--- src/rtl/pipeline_hazard_ctrl.sv ---
// pipeline_hazard_ctrl
//   Stall/flush sequencer for the 5-stage MIPS pipeline. Resolves load-use
//   hazards, taken-branch flushes, instruction-memory wait states and a debug
//   halt/single-step mode, and keeps saturating stall/flush statistics.
//
// Ports
//   clk            pipeline clock, rising edge
//   reset          asynchronous active-low reset (0 = in reset)
//   id_rs, id_rt   source register fields of the instruction in IF/ID
//   id_uses_rt     ID instruction reads rt as a source
//   ex_mem_read    instruction in EX is a load
//   ex_rt          destination register of the load in EX
//   branch_taken   branch/jump resolved taken in EX this cycle
//   imem_ready     instruction memory returns valid data this cycle
//   halt_req       debug halt request (level)
//   resume, step   debug resume / single-step pulses
//   pc_write       PC load enable
//   if_id_write    IF/ID load enable
//   if_id_flush    IF/ID loads a NOP
//   id_ex_flush    ID/EX loads a bubble
//   halted         sequencer is in the debug-halted state
//   imem_timeout   sticky flag: imem wait exceeded IMEM_TIMEOUT cycles
//   stall_cycles   saturating count of load-use / imem-wait stall cycles
//   flush_count    saturating count of taken-branch flush cycles
module pipeline_hazard_ctrl #(
    parameter int unsigned CNT_W        = 16,
    parameter int unsigned WAIT_W       = 8,
    parameter int unsigned IMEM_TIMEOUT = 64
) (
    input  logic             clk,
    input  logic             reset,
    input  logic [4:0]       id_rs,
    input  logic [4:0]       id_rt,
    input  logic             id_uses_rt,
    input  logic             ex_mem_read,
    input  logic [4:0]       ex_rt,
    input  logic             branch_taken,
    input  logic             imem_ready,
    input  logic             halt_req,
    input  logic             resume,
    input  logic             step,
    output logic             pc_write,
    output logic             if_id_write,
    output logic             if_id_flush,
    output logic             id_ex_flush,
    output logic             halted,
    output logic             imem_timeout,
    output logic [CNT_W-1:0] stall_cycles,
    output logic [CNT_W-1:0] flush_count
);

    typedef enum logic [1:0] {
        RUN       = 2'd0,
        IMEM_WAIT = 2'd1,
        HALTED    = 2'd2,
        STEP      = 2'd3
    } state_t;

    state_t            state_q, state_d;
    logic [WAIT_W-1:0] wait_q, wait_d;
    logic              timeout_q, timeout_d;
    logic [CNT_W-1:0]  stall_q, stall_d;
    logic [CNT_W-1:0]  flush_q, flush_d;

    logic lu;
    logic advanced;
    logic stall_inc;
    logic flush_inc;

    // Load-use hazard: the load in EX writes a register the ID instruction reads.
    assign lu = ex_mem_read && (ex_rt != 5'd0) &&
                ((ex_rt == id_rs) || (id_uses_rt && (ex_rt == id_rt)));

    // A normal cycle moves the PC forward when a branch redirects it or when
    // fetch delivered data and no load-use hazard holds it back.
    assign advanced = branch_taken || (!lu && imem_ready);

    always_comb begin
        pc_write    = 1'b1;
        if_id_write = 1'b1;
        if_id_flush = 1'b0;
        id_ex_flush = 1'b0;
        stall_inc   = 1'b0;
        flush_inc   = 1'b0;
        state_d     = state_q;
        wait_d      = '0;

        if (state_q == HALTED) begin
            // Drain downstream with bubbles; a taken branch still redirects.
            if (branch_taken) begin
                pc_write    = 1'b1;
                if_id_write = 1'b1;
                if_id_flush = 1'b1;
                id_ex_flush = 1'b1;
                flush_inc   = 1'b1;
            end else begin
                pc_write    = 1'b0;
                if_id_write = 1'b0;
                if_id_flush = 1'b0;
                id_ex_flush = 1'b1;
            end
        end else begin
            if (branch_taken) begin
                pc_write    = 1'b1;
                if_id_write = 1'b1;
                if_id_flush = 1'b1;
                id_ex_flush = 1'b1;
                flush_inc   = 1'b1;
            end else if (lu) begin
                pc_write    = 1'b0;
                if_id_write = 1'b0;
                if_id_flush = 1'b0;
                id_ex_flush = 1'b1;
                stall_inc   = 1'b1;
            end else if (!imem_ready) begin
                pc_write    = 1'b0;
                if_id_write = 1'b1;
                if_id_flush = 1'b1;
                id_ex_flush = 1'b0;
                stall_inc   = 1'b1;
            end
        end

        case (state_q)
            RUN: begin
                if (halt_req) begin
                    state_d = HALTED;
                end else if (!branch_taken && !lu && !imem_ready) begin
                    state_d = IMEM_WAIT;
                end
            end
            IMEM_WAIT: begin
                if (imem_ready || branch_taken) begin
                    state_d = halt_req ? HALTED : RUN;
                end else if (wait_q != '1) begin
                    wait_d = wait_q + 1'b1;
                end else begin
                    wait_d = wait_q;
                end
            end
            HALTED: begin
                if (resume) begin
                    state_d = RUN;
                end else if (step) begin
                    state_d = STEP;
                end
            end
            STEP: begin
                if (advanced) begin
                    state_d = HALTED;
                end
            end
            default: state_d = RUN;
        endcase

        timeout_d = timeout_q || (wait_q == WAIT_W'(IMEM_TIMEOUT));
        stall_d   = (stall_inc && (stall_q != '1)) ? stall_q + 1'b1 : stall_q;
        flush_d   = (flush_inc && (flush_q != '1)) ? flush_q + 1'b1 : flush_q;

        // Reset forces a safe pipeline: nothing loads, both stages flushed.
        if (!reset) begin
            pc_write    = 1'b0;
            if_id_write = 1'b0;
            if_id_flush = 1'b1;
            id_ex_flush = 1'b1;
        end
    end

    always_ff @(posedge clk or negedge reset) begin
        if (!reset) begin
            state_q   <= RUN;
            wait_q    <= '0;
            timeout_q <= 1'b0;
            stall_q   <= '0;
            flush_q   <= '0;
        end else begin
            state_q   <= state_d;
            wait_q    <= wait_d;
            timeout_q <= timeout_d;
            stall_q   <= stall_d;
            flush_q   <= flush_d;
        end
    end

    assign halted       = (state_q == HALTED);
    assign imem_timeout = timeout_q;
    assign stall_cycles = stall_q;
    assign flush_count  = flush_q;

endmodule
--- config.mk ---
export PLATFORM = ihp-sg13g2
export DESIGN_NAME = pipeline_hazard_ctrl
export DESIGN_NICKNAME = d
export VERILOG_FILES = /design/src/rtl/pipeline_hazard_ctrl.sv
export SDC_FILE = /design/constraint.sdc
export NUM_CORES = 1
export LEC_CHECK = 0
export BUFFER_PORTS_ARGS = -buffer_cell sg13g2_buf_2
export CORE_MARGIN = 22
export CORE_UTILIZATION = 57
export CTS_CLUSTER_DIAMETER = 120
export DETAILED_ROUTE_END_ITERATION = 10
export GPL_TIMING_DRIVEN = 0
export PLACE_DENSITY = 0.86
export SLEW_MARGIN = 0
export SYNTH_ARGS = -nofsm -noshare
export SYNTH_HDL_FRONTEND = slang
export SYNTH_SLANG_ARGS = --single-unit
--- constraint.sdc ---
create_clock -name clk -period 2.2 [get_ports clk]
set_clock_uncertainty 0.05 [all_clocks]
set_input_delay 0.22 -clock clk [delete_from_list [all_inputs] [get_ports clk]]
set_output_delay 0.22 -clock clk [all_outputs]
set_load 0.005 [all_outputs]
==> impl_metrics.tcl, run 1 <==
set metrics [dict create \
    drv_fanout 0 \
    grt_pass1_vias 1940 \
    ys_dominant_reg_cell "dfrbpq_1" \
    finalHoldViolCount 0 \
    hpwl_um 6320 \
    crit_chain "buf_2 > xor2_1 > nor4_1 > a22oi_1 > o21ai_1 > buf_2 > buf_1 > buf_8 > buf_1 > nand4_1 > xnor2_1" \
    swShare_pct 20.7 \
    cts_setup_buffers 0 \
    tightest_slew_ns 0.310 \
    critPathMaxStageDelay_ns 0.19 \
    numCtsBuffers 9 \
    cts_resized 0 \
    path_depth 11 \
    hold_buffers 0 \
    antenna_left 0 \
    cts.path.max_buffers 2 \
    maxSlewViolCount 0 \
    drt_iter0_markers 94 \
    clkSinkCount 43 \
    intPower_mw 1.51 \
    drive_gt1_share_pct 25.8 \
    slew_headroom_pct 87.7 \
    hold_depth 2 \
    fin_tns_setup_ns 0 \
    pre_cts_slack_ns 0.353 \
    final_cell_mix "buf_2, dfrbpq_1, nor2_1" \
    vias 1826 \
    peakVddDrop_mv 4.50 \
    start_util_pct 60.2 \
    viasPerCell 5.89 \
    cpLargestDelayFamily "buffers and inverters" \
    syn_nets 247 \
    yosysUniqueCellTypes 29 \
    antenna_found_initial 0 \
    clock.fmax_ghz 0.618 \
    gp_congestion 0.607 \
    multiInputGateArea_um2 1770 \
    nFillCells 312 \
    antenna_cells 0 \
    crit_path_start "ex_rt[0]" \
    synth-seq-cells 43 \
    drt_pass1_iterations 5 \
    cts_root_buf "buf_4" \
    clock_power_share_pct 17.3 \
    drv_cap 0 \
    cp_max_fo 8 \
    avgRoutedWirePerCell_um 25.2 \
    metal2_length_um 4440 \
    seq_area_frac_synth_pct 52.7 \
    cts_max_level 3 \
    grt_max_degree 9 \
    grt_usage_pct 6.87 \
    min_period_ns 1.62 \
    reg2reg_depth 6 \
    drc 0 \
    drt-total-wl_um 7810 \
    wl_metal4_um 72 \
    critPathCaptureType "register" \
    yosys_warnings 1 \
    hp-class "input port to register" \
    slowest_stage "nor4_1" \
    seqPwrFrac_pct 67.3 \
    wl_metal3_um 3300 \
    p_switching_mw 0.395 \
    ios 62 \
    coreArea_um2 6630 \
    outcome "finished, final reports clean" \
    critical_path_class "input port to register" \
    tritoncts "built" \
    rows 21 \
    cp-start-kind "input port" \
    portBuffers 61 \
    fp.dieW_um 128 \
    timing.rr.start "flush_count[2]" \
    syn-cell-area_um2 3990 \
    worstPathRequired_ns 2.26 \
    timing.final.crit_share_pct 73.5 \
    nNetsFinal 331 \
    clk_latency_ns 0.22 \
    cellLeakagePower_nw 141 \
    die_h_um 128 \
    die_area_um2 16300 \
    synthCells 223 \
    seq_area_um2 2110 \
    power_frac_comb_pct 15.4 \
    worstHoldStart "resume" \
    nWellTaps 0 \
    grt_setup_unrepaired "no" \
    grt_pass1_wl_um 12300 \
    arrival_ns 1.67 \
    power.density_nw_per_um2 398 \
    fin_ws_ns 0.583 \
    grt_overflow 0 \
    synth_area_per_cell_um2 17.9 \
    final_common_cell "buf_2" \
    setup_viol 0 \
    crit_buf_inv 5 \
    syn2layout_area_growth_pct 20.0 \
    clk_pin_slew_ns 0.04 \
]
[metrics by stage]
| stage | instance area [um^2] | util, % | power (mW) | instances | hold slack [ns] |
|---|---|---|---|---|---|
| 3_5_place_dp | 4630 | 69.9 | 1.59 | 296 | 0.233 |
| 4_1_cts | 4790 | 72.3 | 1.91 | 310 | 0.0775 |
| 3_3_place_gp | 4550 | 68.6 | 1.57 | 284 | 0.221 |
| 2_1_floorplan | 3990 | - | 1.42 | 223 | 0.221 |
| 5_1_grt | 4790 | 72.3 | 1.98 | 310 | 0.0657 |
| 6_report | 4790 | 72.3 | 1.91 | 310 | 0.0888 |
[layer usage]
| layer | vias up | global-route usage, % | part of all wire, % |
|---|---|---|---|
| Metal1 | 973 | - | - |
| Metal2 | 828 | 18.2 | 57 |
| Metal3 | 23 | 10.3 | 42 |
| Metal4 | 2 | 0 | 0.92 |
| Metal5 | - | 0 | 0.013 |
[sequential cells by signal, indices dropped and copies added (netlist names)]
name,flops
imem_timeout,1
flush_count,16
wait_q,8
stall_cycles,16
state_q,2
[power by group through the flow]
stage          registers [mW]  logic [mW]  clock network (mW)
5_1_grt                  1.29       0.320               0.362
2_1_floorplan            1.28       0.135                   0
6_report                 1.28       0.294               0.330
3_5_place_dp             1.30       0.292                   0
3_3_place_gp             1.29       0.277                   0
4_1_cts                  1.28       0.296               0.335
[Yosys cell counts, drive strengths merged, types with 2 or more instances]
master,instances,area share (%)
nand2b,4,0.91
and2,6,1.4
xor2,18,6.5
o21ai,6,1.4
inv,13,1.8
nor4,5,1.9
and4,3,1.1
a22oi,2,0.54
xnor2,21,7.6
or4,2,0.73
nand4,12,3.3
nand3b,2,0.64
or2,2,0.45
nand2,10,1.8
buf,4,1.2
dfrbpq,43,53
nor3,7,1.8
nor2,23,4.2
nor2b,3,0.86
mux2,2,0.91
a21oi,9,2.0
nand3,22,5.0
and3,3,0.95
[path summary, 6_finish.rpt]
path	slack (ns)	endpoint
setup / recovery	0.58	stall_cycles[2]
hold reg to reg	0.24	flush_count[11]
setup reg to reg	0.75	flush_count[11]
max in group asynchronous	1.43	flush_count[13]
hold / removal	0.09	state_q[1]
min in group asynchronous	0.42	stall_cycles[7]
[cell type report]
class | instances | area share, %
clock inverter | 5 | 0.568
timing repair buffer | 73 | 13.4
sequential | 43 | 44.0
multi-input combinational | 163 | 36.9
clock buffer | 9 | 2.73
inverter | 13 | 1.48
buffer | 4 | 0.984
[worst register-to-register path: stages, from the launching register on]
cell      delay [ns]
dfrbpq_1        0.22
nand3_1         0.21
nor4_2          0.23
nor2b_2         0.19
nand3_1         0.21
nor3_2          0.12
xor2_1          0.11
[logic make-up after synthesis]
family                    count (synthesis)  share of synthesized area, %
DFF                                      43                          52.7
muxes                                     2                         0.909
buffers and inverters                    17                          2.95
AOI/OAI and AO/OA                        18                          4.27
and+or+nand+nor                         104                          24.9
xor gates and xnor gates                 39                          14.2
Note: power is estimated with default switching activity, not from simulation.
==> inputs of run 2 (changes only) <==
--- a/config.mk
+++ b/config.mk
@@ -7,11 +7,11 @@
 export LEC_CHECK = 0
 export BUFFER_PORTS_ARGS = -buffer_cell sg13g2_buf_2
 export CORE_MARGIN = 22
-export CORE_UTILIZATION = 57
+export CORE_UTILIZATION = 53
 export CTS_CLUSTER_DIAMETER = 120
 export DETAILED_ROUTE_END_ITERATION = 10
 export GPL_TIMING_DRIVEN = 0
-export PLACE_DENSITY = 0.86
+export PLACE_DENSITY = 0.81
 export SLEW_MARGIN = 0
 export SYNTH_ARGS = -nofsm -noshare
 export SYNTH_HDL_FRONTEND = slang
==> constraint.sdc (replaced) <==
create_clock -name clk -period 1.7 [get_ports clk]
set_clock_uncertainty 0.05 [all_clocks]
set_input_delay 0.17 -clock clk [delete_from_list [all_inputs] [get_ports clk]]
set_output_delay 0.17 -clock clk [all_outputs]
set_load 0.005 [all_outputs]
==> run 2 against run 1 <==
Combinational power increased by 26%. Sequential share of layout area rose by 0.13 points. Utilization down 5.8 points. Count of clock-buffer cells in the layout is the same. Non-clock buffer count decreased by 2. Worst setup slack got worse by 0.42 ns. Register-to-register slack lost 0.52 ns. Die area up 4.9%. Critical endpoint unchanged. Largest power group unchanged.
==> impl_metrics.tcl, run 2 (same netlist as run 1, synthesis figures left out) <==
set metrics [dict create \
    ios 62 \
    swShare_pct 20.4 \
    cts.path.max_buffers 2 \
    drv_cap 0 \
    setup_viol 0 \
    arrival_ns 1.60 \
    antenna_found_initial 0 \
    seqPwrFrac_pct 67.6 \
    cts_root_buf "buf_4" \
    power_frac_comb_pct 15.1 \
    drive_gt1_share_pct 26.0 \
    drt-total-wl_um 7490 \
    final_common_cell "buf_2" \
    worstPathRequired_ns 1.76 \
    grt_usage_pct 6.20 \
    reg2reg_depth 6 \
    gp_congestion 0.569 \
    vias 1733 \
    maxSlewViolCount 0 \
    fp.dieW_um 131 \
    cts_setup_buffers 0 \
    final_cell_mix "buf_2, dfrbpq_1, nor2_1" \
    drc 0 \
    critical_path_class "input port to register" \
    nNetsFinal 329 \
    antenna_cells 0 \
    clk_latency_ns 0.22 \
    hpwl_um 6050 \
    grt_overflow 0 \
    grt_setup_unrepaired "no" \
    tightest_slew_ns 0.274 \
    clock.fmax_ghz 0.650 \
    nWellTaps 0 \
    peakVddDrop_mv 3.95 \
    clk_pin_slew_ns 0.04 \
    critPathMaxStageDelay_ns 0.18 \
    cp-start-kind "input port" \
    clkSinkCount 43 \
    start_util_pct 55.6 \
    hold_depth 2 \
    grt_pass1_wl_um 11900 \
    critPathCaptureType "register" \
    die_h_um 131 \
    holdWs_ns 0.0411 \
    finalHoldViolCount 0 \
    path_depth 11 \
    hp-class "input port to register" \
    avgRoutedWirePerCell_um 24.3 \
    crit_buf_inv 5 \
    design_area_um2 4780 \
    power.density_nw_per_um2 514 \
    viasPerCell 5.63 \
    portBuffers 61 \
    clock_power_share_pct 17.3 \
    outcome "finished, final reports clean" \
    cp_max_fo 8 \
    cts_resized 0 \
    timing.rr.start "flush_count[2]" \
    slowest_stage "buf_1" \
    coreArea_um2 7190 \
    p_switching_mw 0.502 \
    die_area_um2 17100 \
    numCtsBuffers 9 \
    cellLeakagePower_nw 176 \
    drt_pass1_iterations 4 \
    tritoncts "built" \
    antenna_left 0 \
    cts_max_level 3 \
    cpLargestDelayFamily "buffers and inverters" \
    worstHoldStart "resume" \
    drv_fanout 0 \
    grt_pass1_vias 1889 \
    hold_buffers 0 \
    rows 22 \
    drt_iter0_markers 67 \
    grt_max_degree 9 \
    place_area_um2 4620 \
    syn2layout_area_growth_pct 19.6 \
    min_period_ns 1.54 \
    crit_path_start "ex_rt[0]" \
    post-route-util_pct 66.5 \
    slew_headroom_pct 89.1 \
    crit_chain "buf_2 > xor2_1 > nor4_1 > a22oi_1 > o21ai_1 > buf_2 > buf_1 > buf_8 > buf_1 > nand4_1 > xnor2_1" \
    timing.final.crit_share_pct 90.5 \
    intPower_mw 1.95 \
]
[run 2: cell count changes in the layout (fill, tap and decap cells not counted)]
cell | before | now
buf_1 | 14 | 12
[run 2: worst paths after layout]
check	endpoint	slack, ns
setup reg to reg	flush_count[11]	0.23
hold reg to reg	imem_timeout	0.23
max in group asynchronous	stall_cycles[2]	1.04
setup / recovery	stall_cycles[2]	0.16
min in group asynchronous	flush_count[1]	0.27
hold / removal	state_q[1]	0.04
[run 2: power by group through the flow]
stage | Combinational [mW] | Sequential, mW | Clock, mW
5_1_grt | 0.420 | 1.67 | 0.475
3_5_place_dp | 0.380 | 1.68 | 0
3_3_place_gp | 0.360 | 1.67 | 0
2_1_floorplan | 0.174 | 1.66 | 0
4_1_cts | 0.382 | 1.66 | 0.435
6_report | 0.371 | 1.66 | 0.425
[run 2: per-stage QoR]
stage	setup TNS [ns]	total power [mW]	cells	setup slack (ns)
after floorplan	0	1.83	223	0.446
after global placement	0	2.03	284	0.282
after detailed placement	-0.170	2.06	294	-0.0541
after CTS	0	2.48	308	0.161
after global routing	0	2.57	308	0.0135
final	0	2.46	308	0.161
[run 2: area by class of cell]
class	count	area (um^2)
repair buffers	71	626
clock buffers	9	131
multi-input cells	163	1770
fillers	349	2410
flip-flops and latches	43	2110
inverters	13	70.8
plain buffers	4	47.2
clock inverters	5	27.2
[run 2: per-layer routing]
layer / vias up / track usage [%] / wire (um)
Metal2: 750 / 15.7 / 4240
Metal4: 0 / 0 / 46
Metal1: 971 / - / -
Metal3: 12 / 9.79 / 3200
Metal5: - / 0 / 0
==> inputs of run 3 (changes only) <==
--- a/config.mk
+++ b/config.mk
@@ -5,13 +5,15 @@
 export SDC_FILE = /design/constraint.sdc
 export NUM_CORES = 1
 export LEC_CHECK = 0
+export ABC_AREA = 1
 export BUFFER_PORTS_ARGS = -buffer_cell sg13g2_buf_2
 export CORE_MARGIN = 22
-export CORE_UTILIZATION = 53
+export CORE_UTILIZATION = 59
 export CTS_CLUSTER_DIAMETER = 120
 export DETAILED_ROUTE_END_ITERATION = 10
 export GPL_TIMING_DRIVEN = 0
-export PLACE_DENSITY = 0.81
+export PLACE_DENSITY = 0.87
+export REMOVE_ABC_BUFFERS = 1
 export SLEW_MARGIN = 0
 export SYNTH_ARGS = -nofsm -noshare
 export SYNTH_HDL_FRONTEND = slang
==> constraint.sdc (replaced) <==
create_clock -name clk -period 1.8 [get_ports clk]
set_clock_uncertainty 0.05 [all_clocks]
set_input_delay 0.18 -clock clk [delete_from_list [all_inputs] [get_ports clk]]
set_output_delay 0.18 -clock clk [all_outputs]
set_load 0.005 [all_outputs]
==> run 3 against run 2 <==
Power is 0.68% lower. Die area is 1.8% higher. Flip-flop and latch count stayed put. Sequential power is 9% lower. Non-clock buffer count is 50 higher. Critical endpoint is now stall_cycles[14].
==> impl_metrics.tcl, run 3 <==
set metrics [dict create \
    antenna_cells 0 \
    yosys_warnings 1 \
    cp-start-kind "register" \
    seqPwrFrac_pct 61.9 \
    critPathCaptureType "register" \
    critPathMaxStageDelay_ns 0.20 \
    drv_fanout 0 \
    syn2layout_area_growth_pct 26.5 \
    grt_overflow 0 \
    drt_iter0_markers 188 \
    cts_root_buf "buf_4" \
    worstPathRequired_ns 1.86 \
    final_common_cell "buf_2" \
    min_to "flush_count[7]" \
    reg2reg_depth 15 \
    worstHoldStart "branch_taken" \
    syn-cell-area_um2 4570 \
    swShare_pct 22.7 \
    cp_max_fo 8 \
    p_switching_mw 0.553 \
    critical_path_class "register to register" \
    gp_congestion 0.598 \
    clk_latency_ns 0.24 \
    vias 2505 \
    cpLargestDelayFamily "simple AND/OR/NAND/NOR gates" \
    seq_area_frac_synth_pct 46.1 \
    finalHoldViolCount 0 \
    grt_usage_pct 7.49 \
    power.density_nw_per_um2 422 \
    clk_pin_slew_ns 0.05 \
    crit_chain "nand2_2 > nor3_2 > nand4_1 > buf_2 > nor3_2 > nand4_1 > buf_2 > nor3_2 > nand3_1 > buf_2 > buf_8 > nand2_2 > buf_8 > nand2_1 > nand2_1" \
    hp-class "input port to register" \
    clock.fmax_ghz 0.563 \
    synth_area_per_cell_um2 14.8 \
    viasPerCell 5.71 \
    cts.path.max_buffers 2 \
    grt_max_degree 9 \
    avgRoutedWirePerCell_um 23.3 \
    slew_headroom_pct 81.6 \
    maxSlewViolCount 0 \
    rows 23 \
    timing.final.crit_share_pct 98.7 \
    grt_setup_unrepaired "yes" \
    yosysTopAreaCellShare_pct 46.1 \
    grt_pass1_vias 2354 \
    yosys.cell_count.top_type "nand2_1" \
    clock_power_share_pct 17.0 \
    outcome "finished, final reports clean" \
    timing.rr.start "stall_cycles[1]" \
    post-route-util_pct 75.7 \
    drt_pass1_iterations 4 \
    tightest_slew_ns 0.462 \
    final_cell_mix "buf_2, buf_1, nand2_1" \
    r2r_slack_ns 0.02 \
    antenna_found_initial 0 \
    crit_buf_inv 5 \
    tritoncts "built" \
    hold_depth 3 \
    ys_dominant_reg_cell "dfrbpq_1" \
    ios 62 \
    cts_max_level 3 \
    nWellTaps 0 \
    yosysTopAreaCell "dfrbpq_1" \
    cellLeakagePower_nw 158 \
    drc 0 \
    yosys-top-cells-count "nand2_1, dfrbpq_1, nand3_1" \
    peakVddDrop_mv 5.33 \
    hpwl_um 6920 \
    min_period_ns 1.78 \
    numCtsBuffers 9 \
    intPower_mw 1.89 \
    hold_buffers 0 \
    drv_cap 0 \
    die_h_um 132 \
    yosysUniqueCellTypes 23 \
    drive_gt1_share_pct 31.4 \
    slowest_stage "dfrbpq_2" \
    antenna_left 0 \
    power_mw 2.44 \
    die_area_um2 17400 \
    setup_viol 0 \
    holdWs_ns 0.0979 \
    portBuffers 61 \
    nNetsFinal 460 \
    drt-total-wl_um 10200 \
    clkSinkCount 43 \
    synthCells 308 \
    grt_pass1_wl_um 14700 \
    arrival_ns 1.84 \
    power_frac_comb_pct 21.1 \
    synth-seq-cells 43 \
    worstReg2RegEnd "stall_cycles[14]" \
    start_util_pct 59.8 \
    fp.dieW_um 132 \
    coreArea_um2 7640 \
    synth.area.top_cells "dfrbpq_1, nand2_1, nand3_1, nand2_2, xnor2_1" \
]
[run 3: how the worst max path moves through the flow]
stage | startpoint | endpoint | slack (ns) | depth (start not counted)
final | stall_cycles[1] | stall_cycles[14] | 0.02 | 15
after detailed placement | stall_cycles[0] | stall_cycles[0] | -0.40 | 13
after floorplan | stall_cycles[0] | stall_cycles[0] | -0.12 | 10
after global placement | stall_cycles[0] | stall_cycles[11] | -0.54 | 10
after global routing | stall_cycles[1] | stall_cycles[12] | -0.10 | 15
after CTS | stall_cycles[0] | stall_cycles[0] | 0.0001 | 15
[run 3: final cells by class]
type	instances	area, um^2
Inverter	29	161
Multi-Input combinational cell	228	2230
Fill cell	316	1860
Clock buffer	9	131
Timing Repair Buffer	125	1110
Sequential cell	43	2120
Clock inverter	5	27.2
[run 3: cell families (layout without fill, tap and decap cells)]
group / after synthesis / after routing / share of synthesized area (%)
AOI/OAI and AO/OA: 24 / 24 / 4.96
xor gates and xnor gates: 27 / 27 / 8.58
and+or+nand+nor: 177 / 177 / 34.4
buffers and inverters: 37 / 168 / 5.92
DFF: 43 / 43 / 46.1
[run 3: layer usage]
layer   vias to the layer above  global-route usage, %  routed length (um)
Metal3                       97                   11.2                4260
Metal2                     1117                   19.3                5380
Metal4                        2                  0.484                 564
Metal1                     1289                      -                   -
Metal5                        -                      0                  16
[run 3: stage by stage]
stage | area (um^2) | setup WS [ns] | instances | setup TNS, ns
floorplan | 4460 | -0.121 | 300 | -2.60
global placement | 5010 | -0.540 | 361 | -12.63
CTS | 5550 | 0.000146 | 420 | 0
finish | 5780 | 0.0227 | 439 | 0
detailed placement | 5160 | -0.398 | 382 | -6.99
global route | 5780 | -0.102 | 439 | -1.75
[run 3: power by group through the flow]
stage	sequential, mW	clock (mW)	combinational [mW]
2_1_floorplan	1.52	0	0.242
3_3_place_gp	1.53	0	0.398
3_5_place_dp	1.53	0	0.426
4_1_cts	1.51	0.419	0.465
5_1_grt	1.52	0.465	0.564
6_report	1.51	0.414	0.516
[run 3: worst reg2reg max path: cells and delay by family (launching register included)]
kind,cells,stage delay [ns]
DFF,1,0.20
buffers and inverters,5,0.53
and+or+nand+nor,10,0.87
[run 3: timing repair]
action                                  4_1_cts  5_1_grt
gates cloned                                  0        0
pin swaps                                     7       11
setup buffers                                26       22
endpoints found under the setup margin       28       28
resized for setup                            19       23
